**src/rtl/operand_loader_pkg.sv**
```systemverilog
// Shared definitions for the operand loader and the 4-bit adder datapath around it.
// Holds the FSM state codes that are also shown on the board LEDs.
package operand_loader_pkg;

    localparam int WIDTH_DEF = 4;

    typedef enum logic [1:0] {
        WAIT_A  = 2'b00,
        WAIT_B  = 2'b01,
        PRESENT = 2'b10
    } state_t;

endpackage

```
**src/rtl/operand_loader_if.sv**
```systemverilog
// Operand loader bus: switch/button/clear inputs and the registered operand pair.
// The master modport is the board side, the slave modport is the loader itself.
interface operand_loader_if
    import operand_loader_pkg::*;
#(
    parameter int WIDTH = WIDTH_DEF
);
    logic [WIDTH-1:0] Sw;
    logic             Btn;
    logic             Clr;
    logic [WIDTH-1:0] A;
    logic [WIDTH-1:0] B;
    logic             Valid;
    logic [1:0]       State;

    modport master (output Sw, Btn, Clr, input A, B, Valid, State);
    modport slave  (input Sw, Btn, Clr, output A, B, Valid, State);
endinterface

```
**src/rtl/operand_loader_btn_conditioner.sv**
```systemverilog
// Button conditioner: 2-flop synchroniser, optional debounce (OPERAND_LOADER_DEBOUNCE_EN), rising-edge detect.
// Latency: press 2 cycles after Btn rise (plus DEBOUNCE_CYCLES when debounced); no backpressure, one pulse per press.
module btn_conditioner #(
    parameter int DEBOUNCE_CYCLES = 16
) (
    input  logic clk,
    input  logic rst_n,
    input  logic Btn,
    output logic press
);

    logic sync1;
    logic sync2;
    logic level;
    logic prev;

    always_ff @(posedge clk or negedge rst_n) begin
        if (!rst_n) begin
            sync1 <= 1'b0;
            sync2 <= 1'b0;
        end else begin
            sync1 <= Btn;
            sync2 <= sync1;
        end
    end

`ifdef OPERAND_LOADER_DEBOUNCE_EN
    localparam int CW = $clog2(DEBOUNCE_CYCLES + 1);

    logic [CW-1:0] cnt;
    logic          deb;

    // Level flips only after DEBOUNCE_CYCLES consecutive mismatching samples.
    always_ff @(posedge clk or negedge rst_n) begin
        if (!rst_n) begin
            cnt <= '0;
            deb <= 1'b0;
        end else if (sync2 != deb) begin
            if (cnt == CW'(DEBOUNCE_CYCLES - 1)) begin
                deb <= sync2;
                cnt <= '0;
            end else begin
                cnt <= cnt + CW'(1);
            end
        end else begin
            cnt <= '0;
        end
    end

    assign level = deb;
`else
    assign level = sync2;
`endif

    always_ff @(posedge clk or negedge rst_n) begin
        if (!rst_n) begin
            prev <= 1'b0;
        end else begin
            prev <= level;
        end
    end

    assign press = level & ~prev;

endmodule

```
**src/rtl/operand_loader.sv**
```systemverilog
// Operand loader: press 1 loads A, press 2 loads B and raises Valid; debounce via OPERAND_LOADER_DEBOUNCE_EN.
// Latency: capture on the 3rd edge after Btn rise (3 + DEBOUNCE_CYCLES when debounced); no backpressure, Clr wins.
module operand_loader
    import operand_loader_pkg::*;
#(
    parameter int WIDTH           = WIDTH_DEF,
    parameter int DEBOUNCE_CYCLES = 16
) (
    input  logic              clk,
    input  logic              rst_n,
    operand_loader_if.slave   bus
);

    logic             press;
    state_t           state_q, state_d;
    logic [WIDTH-1:0] a_q, a_d;
    logic [WIDTH-1:0] b_q, b_d;
    logic             valid_q, valid_d;

    btn_conditioner #(
        .DEBOUNCE_CYCLES (DEBOUNCE_CYCLES)
    ) u_btn (
        .clk   (clk),
        .rst_n (rst_n),
        .Btn   (bus.Btn),
        .press (press)
    );

    always_ff @(posedge clk or negedge rst_n) begin
        if (!rst_n) begin
            state_q <= WAIT_A;
            a_q     <= '0;
            b_q     <= '0;
            valid_q <= 1'b0;
        end else begin
            state_q <= state_d;
            a_q     <= a_d;
            b_q     <= b_d;
            valid_q <= valid_d;
        end
    end

    // A press coinciding with Clr is dropped, not held over.
    always_comb begin
        state_d = state_q;
        a_d     = a_q;
        b_d     = b_q;
        valid_d = valid_q;
        if (bus.Clr) begin
            state_d = WAIT_A;
            a_d     = '0;
            b_d     = '0;
            valid_d = 1'b0;
        end else begin
            case (state_q)
                WAIT_A: if (press) begin
                    a_d     = bus.Sw;
                    state_d = WAIT_B;
                end
                WAIT_B: if (press) begin
                    b_d     = bus.Sw;
                    valid_d = 1'b1;
                    state_d = PRESENT;
                end
                PRESENT: if (press) begin
                    a_d     = bus.Sw;
                    valid_d = 1'b0;
                    state_d = WAIT_B;
                end
                default: state_d = WAIT_A;
            endcase
        end
    end

    assign bus.A     = a_q;
    assign bus.B     = b_q;
    assign bus.Valid = valid_q;
    assign bus.State = state_q;

endmodule
```
**src/flat_wrapper.sv**
```systemverilog
// flat-port wrapper written by rule: the top's interface ports become plain ports
module operand_loader_flat import operand_loader_pkg::*;
#(
    parameter int WIDTH           = WIDTH_DEF,
    parameter int DEBOUNCE_CYCLES = 16
)
  (clk, rst_n, bus_Sw, bus_Btn, bus_Clr, bus_A, bus_B, bus_Valid, bus_State);
  operand_loader_if #(.WIDTH(WIDTH)) bus_i ();
  input  logic clk;
  input  logic rst_n;
  input wire logic [$bits(bus_i.Sw)-1:0] bus_Sw;
  input wire logic [$bits(bus_i.Btn)-1:0] bus_Btn;
  input wire logic [$bits(bus_i.Clr)-1:0] bus_Clr;
  output wire logic [$bits(bus_i.A)-1:0] bus_A;
  output wire logic [$bits(bus_i.B)-1:0] bus_B;
  output wire logic [$bits(bus_i.Valid)-1:0] bus_Valid;
  output wire logic [$bits(bus_i.State)-1:0] bus_State;
  assign bus_i.Sw = bus_Sw;
  assign bus_i.Btn = bus_Btn;
  assign bus_i.Clr = bus_Clr;
  assign bus_A = bus_i.A;
  assign bus_B = bus_i.B;
  assign bus_Valid = bus_i.Valid;
  assign bus_State = bus_i.State;
  operand_loader #(.WIDTH(WIDTH), .DEBOUNCE_CYCLES(DEBOUNCE_CYCLES)) u_core (.clk(clk), .rst_n(rst_n), .bus(bus_i));
endmodule
```
**config.mk**
```make
export PLATFORM = ihp-sg13g2
export DESIGN_NAME = operand_loader_flat
export DESIGN_NICKNAME = d
export VERILOG_FILES = /design/src/rtl/operand_loader_pkg.sv /design/src/rtl/operand_loader_if.sv /design/src/rtl/operand_loader_btn_conditioner.sv /design/src/rtl/operand_loader.sv /design/src/flat_wrapper.sv
export SDC_FILE = /design/constraint.sdc
export NUM_CORES = 1
export LEC_CHECK = 0
export BUFFER_PORTS_ARGS = -buffer_cell sg13g2_buf_4
export CORE_AREA = 20 20 83 86
export CTS_CLUSTER_DIAMETER = 60
export CTS_CLUSTER_SIZE = 5
export DETAILED_ROUTE_END_ITERATION = 10
export DIE_AREA = 0 0 103 106
export HOLD_SLACK_MARGIN = 0.06
export PLACE_DENSITY = 0.59
export SYNTH_ARGS = -nofsm -noshare
export SYNTH_HDL_FRONTEND = slang
export SYNTH_HIERARCHICAL = 1
export SYNTH_SLANG_ARGS = --single-unit
```
**constraint.sdc**
```tcl
create_clock -name clk -period 0.8 [get_ports clk]
set_input_delay 0.08 -clock clk [delete_from_list [all_inputs] [get_ports clk]]
set_output_delay 0.08 -clock clk [all_outputs]
set_load 0.05 [all_outputs]
```
======== Word-level counts from Yosys, hierarchy flattened ========
Cells that the tools add are included.
W data, S select, Z words.
word-level totals
  flip-flop bits (word level) ............. 14
  latch bits .............................. 0
  RAM bits ................................ 0
  memory bits (read-only) ................. 0
  bits of input ports ..................... 8
  output and inout port bits .............. 11
  memories ................................ 0
cells by class
  add/sub/neg operators ................... 0
  multipliers ............................. 0
  divide/modulo/power cells ............... 0
  order comparisons ....................... 0
  equality and inequality tests ........... 5
  shift-type cells ........................ 0
  multiplexer cells ....................... 13
  bitwise logic cells ..................... 2
  reduce and logical (&&, ||, !) cells .... 10
operator list
  operator              count
  $mux W4               5
  $mux W2               3
  $ne A3 B2 Y1 const B  2
  $reduce_and A2 Y1     3
  $reduce_bool A2 Y1    3
  $pmux W2 S2           1
  $mux W1               3
  $ne A3 B1 Y1 const B  1
  $reduce_and A3 Y1     1
  $reduce_bool A3 Y1    1
  $eq A2 B1 Y1 const B  1
  $eq A2 B2 Y1 const B  1
  $logic_not A2 Y1      1
  $pmux W1 S2           1
  $reduce_or A2 Y1      1
  $and A1 B1 Y1         1
  $not A1 Y1            1

======== Depth between registers and ports, before layout ========
Gate-level depths: netlist (run 1).
  depth in word-level cells ............... 5
  depth in mapped cells ................... 5
  mapped depth without buffers ............ 4

======== Modules after synthesis ========
The synthesis (run 1) kept the hierarchy.
by module, submodules not included
  module           instances  cells each  area each (um^2)  seq. area each (um^2)
  operand_loader   1          47          887.2             538.9
  btn_conditioner  1          4           159.7             147.0

======== Worst setup path after synthesis (run 1) ========
No wires, ideal clock.
  path type ............................... reg2reg
  start point ............................. reg u_core.state_q[1] (netlist: u_core/bus.State[1])
  end point ............................... reg u_core.b_q[0] (netlist: u_core/bus.B[0])
  setup time .............................. 0.122 ns
  arrival ................................. 0.797 ns
  data required time ...................... 0.678 ns
  slack ................................... -0.119 ns
  stages on the path, launching flop included .. 5
  buffers on the path ..................... 1
  period minus slack after synthesis ...... 0.919 ns
  cell sequence ........................... dfrbpq_1 > nand3b_1 > buf_4 > mux2_1 > nor2b_1
on the way
  longest elaborated chain between the ends .. 3
RTL lines
  item                          line                  text
  start, declared               operand_loader.sv:15  state_t state_q, state_d;
  start signal, assigned        operand_loader.sv:36  state_q <= state_d;
  $eq A2 B1 Y1                  operand_loader.sv:55  case (state_q)
  $reduce_bool A2 Y1 (no line)  --
  $reduce_and A2 Y1 (no line)   --
  end signal, assigned          operand_loader.sv:33  b_q <= '0;
  end signal, assigned          operand_loader.sv:38  b_q <= b_d;
  end, declared                 operand_loader.sv:17  logic [WIDTH-1:0] b_q, b_d;
No other way between the ends.
A chain may end at the register's enable or synchronous reset.

======== Final worst setup path (run 1) ========
  start point ............................. reg u_core.u_btn.sync2 (netlist: u_core/u_btn/level)
  end point ............................... reg u_core.b_q[2] (netlist: u_core/bus.B[2])
on the way
  longest elaborated chain between the ends .. 3
RTL lines
  item                          line                                  text
  start, declared               operand_loader_btn_conditioner.sv:13  logic sync2;
  start signal, assigned        operand_loader_btn_conditioner.sv:23  sync2 <= sync1;
  $and A1 B1 Y1                 operand_loader_btn_conditioner.sv:63  assign press = level & ~prev;
  named net u_core.press        operand_loader.sv:14                  logic press;
  $reduce_bool A2 Y1 (no line)  --
  $reduce_and A2 Y1 (no line)   --
The timed path passes the listed nets, and every way through them passes these cells.

==> impl_results.md, run 1 <==
- Yosys top cell area share: 65.5%
- H-Tree Depth: 1
- MaxCap Viol Count: 0
- Post-synthesis instance total: 51
- Main flop type after synthesis: dfrbpq_1
- Global-route wire length before repair: 3.11 mm
- Largest cells by area after synthesis: dfrbpq_1, nand2_1, mux2_1
- Final RePlAce weighted congestion: 0.540
- Setup Skew: 4.16 ps
- IO Count: 19
- Drt drc: 0
- Worst r2r path cells: 5
- CTS root buffer: buf_2
- Detailed Route Iter0 Violations: 10
- CP Data Required Time: 860 ps
- Synth Area per Inst: 20.5 µm²
- Final worst path period share: 107%
- Final WS setup: -56.9 ps
- RR Startpoint: u_core/u_btn/level
- FMAX: 1170 MHz
- Post-synthesis cell area: 1050 µm²
- Routed via count: 440
- Fin. max-slew vios: 0
- Cell taking the most area after synthesis: dfrbpq_1
- Min-delay src: bus_Sw[1]
- TritonCTS buffer count: 3
- Setup-failing EPs final: 10
- Worst-margin pin slew: 131 ps
- Tmin final: 857 ps
- Clock Sinks: 14
- Reg-to-reg slack, setup: -60 ps
- Routed length on Metal3: 916 µm
- CP max stage delay: 200 ps
- Top cells by count, synth: dfrbpq_1, nand2_1, nor2b_1
- PortBufs: 18
- ANT nets after route: 0
- Setup_tns: -319 ps
- Hold Path Depth: 3
- Clock transition at path regs: 80 ps
- Max_slew headroom: 94.8%
- Share of layout cells above drive strength 1: 34.4%
- Vias in the first global route: 504
- Row cnt: 16
- Placed wire-length estimate: 1.56 mm
- Sequential area share after synthesis: 65.5%
- Switching share of power: 16.5%
- Initial antenna violation count: 0
- Metal2 WL: 1.09 mm
- Ys Warns: 5
- Critical path startpoint category: register
- Synth Register Bits: 14
- Nets@finish: 99
- Fin area: 1520 µm²
- Area Growth Syn to Fin: 45.2%
- Clock buffer depth: 2
- Worst Setup End Kind: register
- Max stage delay cell, worst path: dfrbpq_1
- Distinct cell type count after synthesis: 12
- Largest net degree at the start of global routing: 9
- Critical-path cell list: nor2b_2 -> nand3b_1 -> buf_4 -> mux2_1 -> nor2b_2
- Hold WC Path Type: primary input to register
- Most numerous cell in the Yosys netlist: dfrbpq_1
- DR WL/cell: 22.4 µm
- Crit path max fanout: 5
- P per Cell Area: 890 nW/µm²
- Critical path class: register to register
- Reg-to-Reg End: u_core/bus.B[2]
- Status: finished, violations left
- Die Width: 103 µm
- Gate power share: 11.4%
- Grt total ovfl: 0
- GRT Overall Usage: 2.67%
- Switch Pwr: 0.000224 W
- DR WL Metal4: 5 µm
- Drt pass-1 iters: 4
- Max-fanout violation count: 0
- Total die area: 10900 µm²
- Total core area: 3770 µm²
- Failing checks: negative setup slack
- Max VDD drop: 9.60 mV
- Crit-path most repeated cell: nor2b_2
- DRT Wirelength: 2.02 mm
- Post-Syn Nets: 59
- Tapcells: 0
- CTS tree: built
- Antenna diodes: 0
- P_leak: 150 nW
- WHS Endpoint: u_core/bus.A[1]
- Clock Latency Late Sink: 170 ps
- Pint: 0.00113 W
- Starting Density: 27.7%
- Critical Path AT: 920 ps
- Reg power frac: 71.8%
- RSZ-0062 raised after global routing: yes
- Placement Cell Area: 1350 µm²
- Vias per cell: 4.89
- Die Ht: 106 µm
- Final hold violation count: 0
- Clk pwr share: 16.8%
area by class of cell:
class	instances	area, µm²
Multi-Input combinational cell	35	354
Fill cell	242	2250
Timing Repair Buffer	37	443
Clock buffer	4	34.5
Sequential cell	14	689
stage by stage:
step	utilization (%)	worst slack, ps	hold WS (ps)	instances	power [W]
floorplan	-	-36.0	112	51	0.00106
global placement	35.8	-19.2	172	74	0.00112
detailed placement	35.8	-32.3	172	74	0.00112
CTS	38.2	-53.5	66.2	82	0.00135
global route	40.3	-89.2	60.1	90	0.00139
finish	40.3	-56.9	72.1	90	0.00135
state kept, by name (all words and copies together) (netlist names):
signal / count
u_core/bus.B: 4
u_core/u_btn/prev: 1
u_core/u_btn/sync1: 1
u_core/bus.Valid: 1
u_core/u_btn/level: 1
u_core/bus.A: 4
u_core/bus.State: 2
worst max-delay path, delay by kind of cell, from the launching register on:
| family | cells | cell delay [ps] |
|---|---|---|
| flops | 1 | 200 |
| simple gates | 3 | 310 |
| buf+inv | 1 | 100 |
| mux | 1 | 130 |
repair_timing:
action,4_1_cts,5_1_grt
setup endpoints to repair,10,10
pin swaps,1,0
setup buffers,2,7
endpoints found under the hold margin,7,1
gates cloned,0,0
gates resized for setup,1,3
hold buffers,2,1
logic make-up (layout without fill, tap and decap cells):
group	Yosys count	after routing	share of synthesized area, %
buffers and inverters	2	41	2.08
AND/OR/NAND/NOR	23	23	18.5
multiplexers	4	4	6.93
AO/OA/AOI/OAI	8	8	6.93
flip-flops	14	14	65.5
cells in the final DEF (no fill, tap or decap), types with 3 or more instances in the layout:
| master | instances |
|---|---|
| buf_2 | 4 |
| nor2b_1 | 3 |
| buf_4 | 20 |
| dfrbpq_1 | 12 |
| dlygate4sd3_1 | 3 |
| nand2_1 | 11 |
| buf_1 | 14 |
| nor2b_2 | 5 |
| mux2_1 | 4 |
| a21oi_1 | 6 |
worst max-delay path by stage:
stage | slack, ps | from | to
2_1_floorplan | -40 | u_core/u_btn/level | u_core/bus.B[0]
3_3_place_gp | -20 | u_core/u_btn/level | u_core/bus.State[0]
3_5_place_dp | -30 | u_core/u_btn/level | u_core/bus.State[0]
4_1_cts | -50 | u_core/u_btn/level | u_core/bus.B[0]
5_1_grt | -90 | u_core/u_btn/level | u_core/bus.B[2]
6_report | -60 | u_core/u_btn/level | u_core/bus.B[2]
routing by layer:
metal / track usage [%] / part of all wire, % / vias to the layer above
Metal5: 0 / 0 / -
Metal4: 0 / 0.25 / 0
Metal3: 4.31 / 45 / 2
Metal2: 6.71 / 54 / 183
Metal1: - / - / 255
power by group through the flow:
stage | registers (W) | logic, W | clock network, W
after floorplan | 0.00102 | 0.0000356 | 0
after global placement | 0.000992 | 0.000131 | 0
after detailed placement | 0.000992 | 0.000132 | 0
after CTS | 0.000971 | 0.000144 | 0.000233
after global routing | 0.000970 | 0.000165 | 0.000253
final | 0.000971 | 0.000154 | 0.000227
(Power assumes the default switching activity.)
==> run 2, diff against run 1 <==
--- a/config.mk
+++ b/config.mk
@@ -7,12 +7,13 @@
 export LEC_CHECK = 0
 export BUFFER_PORTS_ARGS = -buffer_cell sg13g2_buf_4
 export CORE_AREA = 20 20 83 86
+export CTS_BUF_LIST = sg13g2_buf_16
 export CTS_CLUSTER_DIAMETER = 60
 export CTS_CLUSTER_SIZE = 5
 export DETAILED_ROUTE_END_ITERATION = 10
 export DIE_AREA = 0 0 103 106
 export HOLD_SLACK_MARGIN = 0.06
-export PLACE_DENSITY = 0.59
+export PLACE_DENSITY = 0.57
 export SYNTH_ARGS = -nofsm -noshare
 export SYNTH_HDL_FRONTEND = slang
 export SYNTH_HIERARCHICAL = 1
==> constraint.sdc (replaced) <==
create_clock -name clk -period 0.9 [get_ports clk]
set_input_delay 0.09 -clock clk [delete_from_list [all_inputs] [get_ports clk]]
set_output_delay 0.09 -clock clk [all_outputs]
set_load 0.05 [all_outputs]
==> run 2 against run 1 <==
  * The run now ends clean
  * Cell area shrank 1.7%
  * Sequential cell count did not move
  * Sequential power is 9.7% lower
  * Count of clock-buffer cells in the layout shrank 1
  * Hold slack improved by 40 ps
  * Power up 21%
  * Non-clock buffer count fell by 13
  * Maximum frequency grew 0.36%
  * Clock power grew to 2.9 times the previous value
  * Critical path depth unchanged
  * Via count fell by 5.9%
  * Critical path type unchanged
  * Critical endpoint unchanged
  * Largest cell class unchanged
==> impl_results.md, run 2 (same netlist as run 1, synthesis figures left out) <==
- Status: completed
- Hold Path Depth: 2 (-1)
- PortBufs: 18 (unchanged)
- H-Tree Depth: 1 (unchanged)
- Share of layout cells above drive strength 1: 38.2% (+3.7 points)
- GRT Overall Usage: 2.54% (-0.13 points)
- Critical path class: register to register
- P_leak: 155 nW (+3.9%)
- DR WL/cell: 23.9 µm (+6.9%)
- Worst-margin pin slew: 163 ps (+31.9 ps)
- Clock Latency Late Sink: 120 ps (-50 ps)
- Crit path max fanout: 5 (unchanged)
- Setup Skew: 0.756 ps (-3.41 ps)
- Initial antenna violation count: 0 (unchanged)
- Setup_tns: 0 ps (+319 ps)
- Final RePlAce weighted congestion: 0.483 (-10%)
- Vias per cell: 5.45 (+11%)
- Switching share of power: 14.2% (-2.4 points)
- Max VDD drop: 2.89 mV (-70%)
- Clock buffer depth: 2 (unchanged)
- Total core area: 3770 µm² (unchanged)
- DRT Wirelength: 1.82 mm (-9.7%)
- Tmin final: 854 ps (-3.07 ps)
- Max-fanout violation count: 0 (unchanged)
- Row cnt: 16 (unchanged)
- IO Count: 19 (unchanged)
- Placed cells: 71 (-4.1%)
- CP max stage delay: 170 ps (-30 ps)
- Final hold violation count: 0 (unchanged)
- Die Ht: 106 µm (unchanged)
- Most Used Layer, Global Route: Metal2
- Tapcells: 0 (unchanged)
- Worst path depth: 5 (unchanged)
- Worst r2r path cells: 5 (unchanged)
- P per Cell Area: 1100 nW/µm² (+23%)
- Setup-failing EPs final: 0 (-10)
- Final worst path period share: 94.9% (-12 points)
- Vias in the first global route: 466 (-7.5%)
- Starting Density: 27.7% (unchanged)
- Critical-path cell list: nor2b_2 -> nand3b_1 -> buf_2 -> mux2_1 -> nor2b_2
- Gate power share: 7.1% (-4.3 points)
- CTS tree: built
- Grt total ovfl: 0 (unchanged)
- Drt drc: 0 (unchanged)
- Largest net degree at the start of global routing: 9 (unchanged)
- Clock Sinks: 14 (unchanged)
- ANT nets after route: 0 (unchanged)
- Max stage delay cell, worst path: dfrbpq_1
- Global-route wire length before repair: 2.86 mm (-8.1%)
- Die Width: 103 µm (unchanged)
- Critical path startpoint category: register
- Kind of cell adding the most delay to the critical path: simple AND/OR/NAND/NOR gates
- CTS root buffer: buf_16
- Switch Pwr: 0.000233 W (+4.0%)
- Pint: 0.00141 W (+25%)
- Routing usage on Metal2: 5.79% (-0.92 points)
- RSZ-0062 raised after global routing: no
- Drt pass-1 iters: 4 (unchanged)
- Antenna diodes: 0 (unchanged)
- TritonCTS buffer count: 3 (unchanged)
- Hold WC Path Type: primary input to register
- Filler instances: 228 (-5.8%)
- Nets@finish: 86 (-13%)
- Total die area: 10900 µm² (unchanged)
- Core Util, Final: 39.6% (-0.67 points)
- FMAX: 1170 MHz (+0.36%)
- Placed wire-length estimate: 1.46 mm (-6.2%)
- MaxCap Viol Count: 0 (unchanged)
- Commonest non-fill, non-tap cells in the layout: buf_4, dfrbpq_1, nand2_1
- Area Growth Syn to Fin: 42.8%
- Detailed Route Iter0 Violations: 26 (+16)
- Reg power frac: 53.5% (-18 points)
- Clk pwr share: 39.4% (+23 points)
- Metal4 Usage GRT: 0% (unchanged)
- Max_slew headroom: 93.5% (-1.3 points)
- Critical Path AT: 850 ps (-70 ps)
- Clock transition at path regs: 20 ps (-60 ps)
- Commonest non-fill, non-tap cell in the layout: buf_4
- Fin. max-slew vios: 0 (unchanged)
- CP Data Required Time: 900 ps (+40 ps)
- Routed via count: 414 (-5.9%)
- Buffers & Inverters on Critical Path: 1 (unchanged)
- Worst Setup End Kind: register
- Crit-path most repeated cell: nor2b_2
- Grt Metal3 use: 4.54% (+0.23 points)
- Fin cells: 76 (-16%)
run 2: cell type report:
class	count	area (µm²)	share of cell area [%]
clock buffer	3	136	9.10
multi-input combinational	35	352	23.5
sequential	14	689	46.1
timing repair buffer	24	318	21.2
run 2: power groups by stage:
| stage | logic (W) | registers, W | clock network (W) |
|---|---|---|---|
| 6_report | 0.000116 | 0.000877 | 0.000647 |
| 5_1_grt | 0.000125 | 0.000879 | 0.000682 |
| 4_1_cts | 0.000114 | 0.000878 | 0.000654 |
| 3_5_place_dp | 0.000111 | 0.000884 | 0 |
| 3_3_place_gp | 0.000112 | 0.000883 | 0 |
| 2_1_floorplan | 0.0000316 | 0.000908 | 0 |
run 2: worst register-to-register path, delay by kind of cell, from the launching register on:
| family | cells | stage delay (ps) |
|---|---|---|
| multiplexers | 1 | 140 |
| AND/OR/NAND/NOR | 3 | 300 |
| buffers and inverters | 1 | 120 |
| flip-flops | 1 | 170 |
run 2: worst paths after layout:
path	slack (ps)	end	startpoint
setup / recovery	50	u_core/bus.B[2]	u_core/u_btn/level
hold / removal	110	u_core/bus.State[0]	bus_Clr
setup reg to reg	50	u_core/bus.B[2]	u_core/u_btn/level
hold reg to reg	190	u_core/u_btn/level	u_core/u_btn/sync1
max in group asynchronous	530	u_core/bus.B[3]	rst_n
min in group asynchronous	180	u_core/bus.Valid	rst_n
run 2: stage by stage:
step / worst slack (ps) / cell area (µm²) / total power, W / hold slack, ps
after floorplan: 64.0 / 1050 / 0.000940 / 122
after global placement: 71.7 / 1320 / 0.000995 / 182
after detailed placement: 56.7 / 1320 / 0.000995 / 182
after CTS: 26.8 / 1480 / 0.00165 / 108
after global routing: 3.45 / 1500 / 0.00169 / 121
final: 46.2 / 1500 / 0.00164 / 112
run 2: what timing repair did:
item,CTS,global route
hold buffers,1,0
resized for setup,0,3
endpoints found under the hold margin,1,0
setup buffers,0,1
setup endpoints to repair,0,4
run 2: per-layer routing:
layer | part of all wire, % | vias up | routed length (µm)
Metal1 | - | 229 | -
Metal2 | 49 | 183 | 891
Metal3 | 50 | 2 | 907
Metal4 | 1.1 | 0 | 20
Metal5 | 0 | - | 0
==> run 3, diff against run 2 <==
--- a/config.mk
+++ b/config.mk
@@ -14,6 +14,7 @@
 export DIE_AREA = 0 0 103 106
 export HOLD_SLACK_MARGIN = 0.06
 export PLACE_DENSITY = 0.57
+export RECOVER_POWER = 100
 export SYNTH_ARGS = -nofsm -noshare
 export SYNTH_HDL_FRONTEND = slang
 export SYNTH_HIERARCHICAL = 1
==> run 3 against run 2 <==
  * Hold slack barely moved
  * Sequential power about the same
  * Die area stayed put
  * Register-to-register slack is essentially flat
  * Critical path depth is the same
  * Cell area fell by 5.9%
  * Largest power group unchanged
  * Clock power fell by 0.6%
  * Non-clock buffer count stayed put
  * Sequential cell count unchanged
  * Combinational power is 11% lower
  * Worst setup slack improved by 1.5 ps
  * First-iteration DRC count is 3.8% higher
==> impl_results.md, run 3 (same netlist as run 1, synthesis figures left out) <==
- Pint: 0.00139 W (-0.92%)
- Drt pass-1 iters: 4 (unchanged)
- Die Ht: 106 µm (unchanged)
- FMAX: 1170 MHz (+0.18%)
- P_leak: 158 nW (+1.4%)
- Nets@finish: 86 (unchanged)
- Switching share of power: 14.0% (-0.15 points)
- Total core area: 3770 µm² (unchanged)
- Final RePlAce weighted congestion: 0.483 (unchanged)
- Gate power share: 6.4% (-0.7 points)
- Worst Setup End Kind: register
- RSZ-0062 raised after global routing: no
- DR WL/cell: 23.7 µm (-0.88%)
- Tmin final: 852 ps (-1.52 ps)
- Tapcells: 0 (unchanged)
- Routed via count: 415 (+0.24%)
- Max VDD drop: 2.85 mV (-1.4%)
- Hold WC Path Type: primary input to register
- Reg power frac: 54.0% (+0.5 points)
- Max stage delay cell, worst path: dfrbpq_1
- Final hold violation count: 0 (unchanged)
- Commonest non-fill, non-tap cell in the layout: buf_1
- Vias per cell: 5.46 (+0.24%)
- CTS root buffer: buf_16
- Commonest non-fill, non-tap cells in the layout: buf_1, dfrbpq_1, nand2_1
- Core Util, Final: 37.3% (-2.4 points)
- CP max stage delay: 170 ps (about the same)
- Largest net degree at the start of global routing: 9 (unchanged)
- Share of layout cells above drive strength 1: 19.7% (-18 points)
- ANT nets after route: 0 (unchanged)
- Critical path startpoint category: register
- Final WS setup: 47.7 ps (+1.52 ps)
- Setup Skew: 0.485 ps (-0.271 ps)
- Antenna diodes: 0 (unchanged)
- Fin. max-slew vios: 0 (unchanged)
- Final worst path period share: 94.7% (-0.17 points)
- H-Tree Depth: 1 (unchanged)
- Critical Path AT: 850 ps (about the same)
- Status: completed
- Starting Density: 27.7% (unchanged)
- Clock buffer depth: 2 (unchanged)
- Total die area: 10900 µm² (unchanged)
- Pre-CTS setup slack: 56.7 ps (unchanged)
- Setup-failing EPs final: 0 (unchanged)
- Die Width: 103 µm (unchanged)
- GRT Overall Usage: 2.54% (unchanged)
- IO Count: 19 (unchanged)
- Setup_tns: 0 ps (unchanged)
- Max_slew headroom: 90.7% (-2.8 points)
- Row cnt: 16 (unchanged)
- Max-fanout violation count: 0 (unchanged)
- Grt total ovfl: 0 (unchanged)
- Clock Latency Late Sink: 120 ps (about the same)
- CP Data Required Time: 900 ps (about the same)
- CTS tree: built
- Global-route wire length before repair: 2.86 mm (unchanged)
- PortBufs: 18 (unchanged)
- Critical-path cell list: nor2b_2 -> nand3b_1 -> buf_2 -> mux2_1 -> nor2b_2
- Worst-margin pin slew: 234 ps (+71.1 ps)
- Drt drc: 0 (unchanged)
- Area Growth Syn to Fin: 34.3%
- Critical path class: register to register
- TritonCTS buffer count: 3 (unchanged)
- MaxCap Viol Count: 0 (unchanged)
- Detailed Route Iter0 Violations: 27 (+3.8%)
- Initial antenna violation count: 0 (unchanged)
- Clock transition at path regs: 20 ps (about the same)
- Clk pwr share: 39.6% (+0.2 points)
- Crit path max fanout: 5 (unchanged)
- DRT Wirelength: 1.80 mm (-0.88%)
- Switch Pwr: 0.000228 W (-2.1%)
- P per Cell Area: 1150 nW/µm² (+5.2%)
- Placed wire-length estimate: 1.46 mm (unchanged)
- Vias in the first global route: 466 (unchanged)
- Clock Sinks: 14 (unchanged)
- Crit-path most repeated cell: nor2b_2
run 3: repair_timing:
action | CTS | global route
hold endpoints to repair | 1 | 0
hold buffers | 1 | 0
setup buffers | 0 | 1
setup endpoints to repair | 0 | 4
resized for setup | 0 | 3
run 3: final cells by class:
cell class / count / area (µm²)
Fill cell: 237 / 2370
Sequential cell: 14 / 689
Multi-Input combinational cell: 35 / 352
Timing Repair Buffer: 24 / 229
Clock buffer: 3 / 136
run 3: final timing paths:
check	start	slack (ps)	endpoint	depth (start not counted)
setup / recovery	u_core/u_btn/level	50	u_core/bus.B[2]	5
max in group asynchronous	rst_n	330	u_core/bus.A[3]	2
setup reg to reg	u_core/u_btn/level	50	u_core/bus.B[2]	5
hold reg to reg	u_core/u_btn/sync1	190	u_core/u_btn/level	0
hold / removal	bus_Clr	110	u_core/bus.State[0]	2
min in group asynchronous	rst_n	280	u_core/bus.Valid	1
run 3: power groups by stage:
stage	Sequential, W	Combinational (W)	Clock (W)
2_1_floorplan	0.000908	0.0000316	0
4_1_cts	0.000878	0.000114	0.000654
3_3_place_gp	0.000883	0.000112	0
3_5_place_dp	0.000884	0.000111	0
5_1_grt	0.000878	0.000112	0.000682
6_report	0.000876	0.000103	0.000643
run 3: routing by layer:
layer	part of all wire [%]	vias to the layer above	wire (µm)	track usage (%)
Metal3	51	4	913	4.54
Metal5	0	-	0	0
Metal4	1.5	0	27	0
Metal2	48	181	862	5.79
Metal1	-	230	-	-
run 3: critical path: cells and delay by family (launching register included):
kind | cells | cell delay, ps
buf+inv | 1 | 120
simple gates | 3 | 300
mux | 1 | 140
flops | 1 | 170
run 3: metrics by stage:
stage | total power, W | instances | hold WS, ps | area, µm²
after global routing | 0.00167 | 76 | 121 | 1410
after CTS | 0.00165 | 75 | 108 | 1480
after floorplan | 0.000940 | 51 | 122 | 1050
after global placement | 0.000995 | 71 | 182 | 1320
final | 0.00162 | 76 | 112 | 1410
after detailed placement | 0.000995 | 71 | 182 | 1320
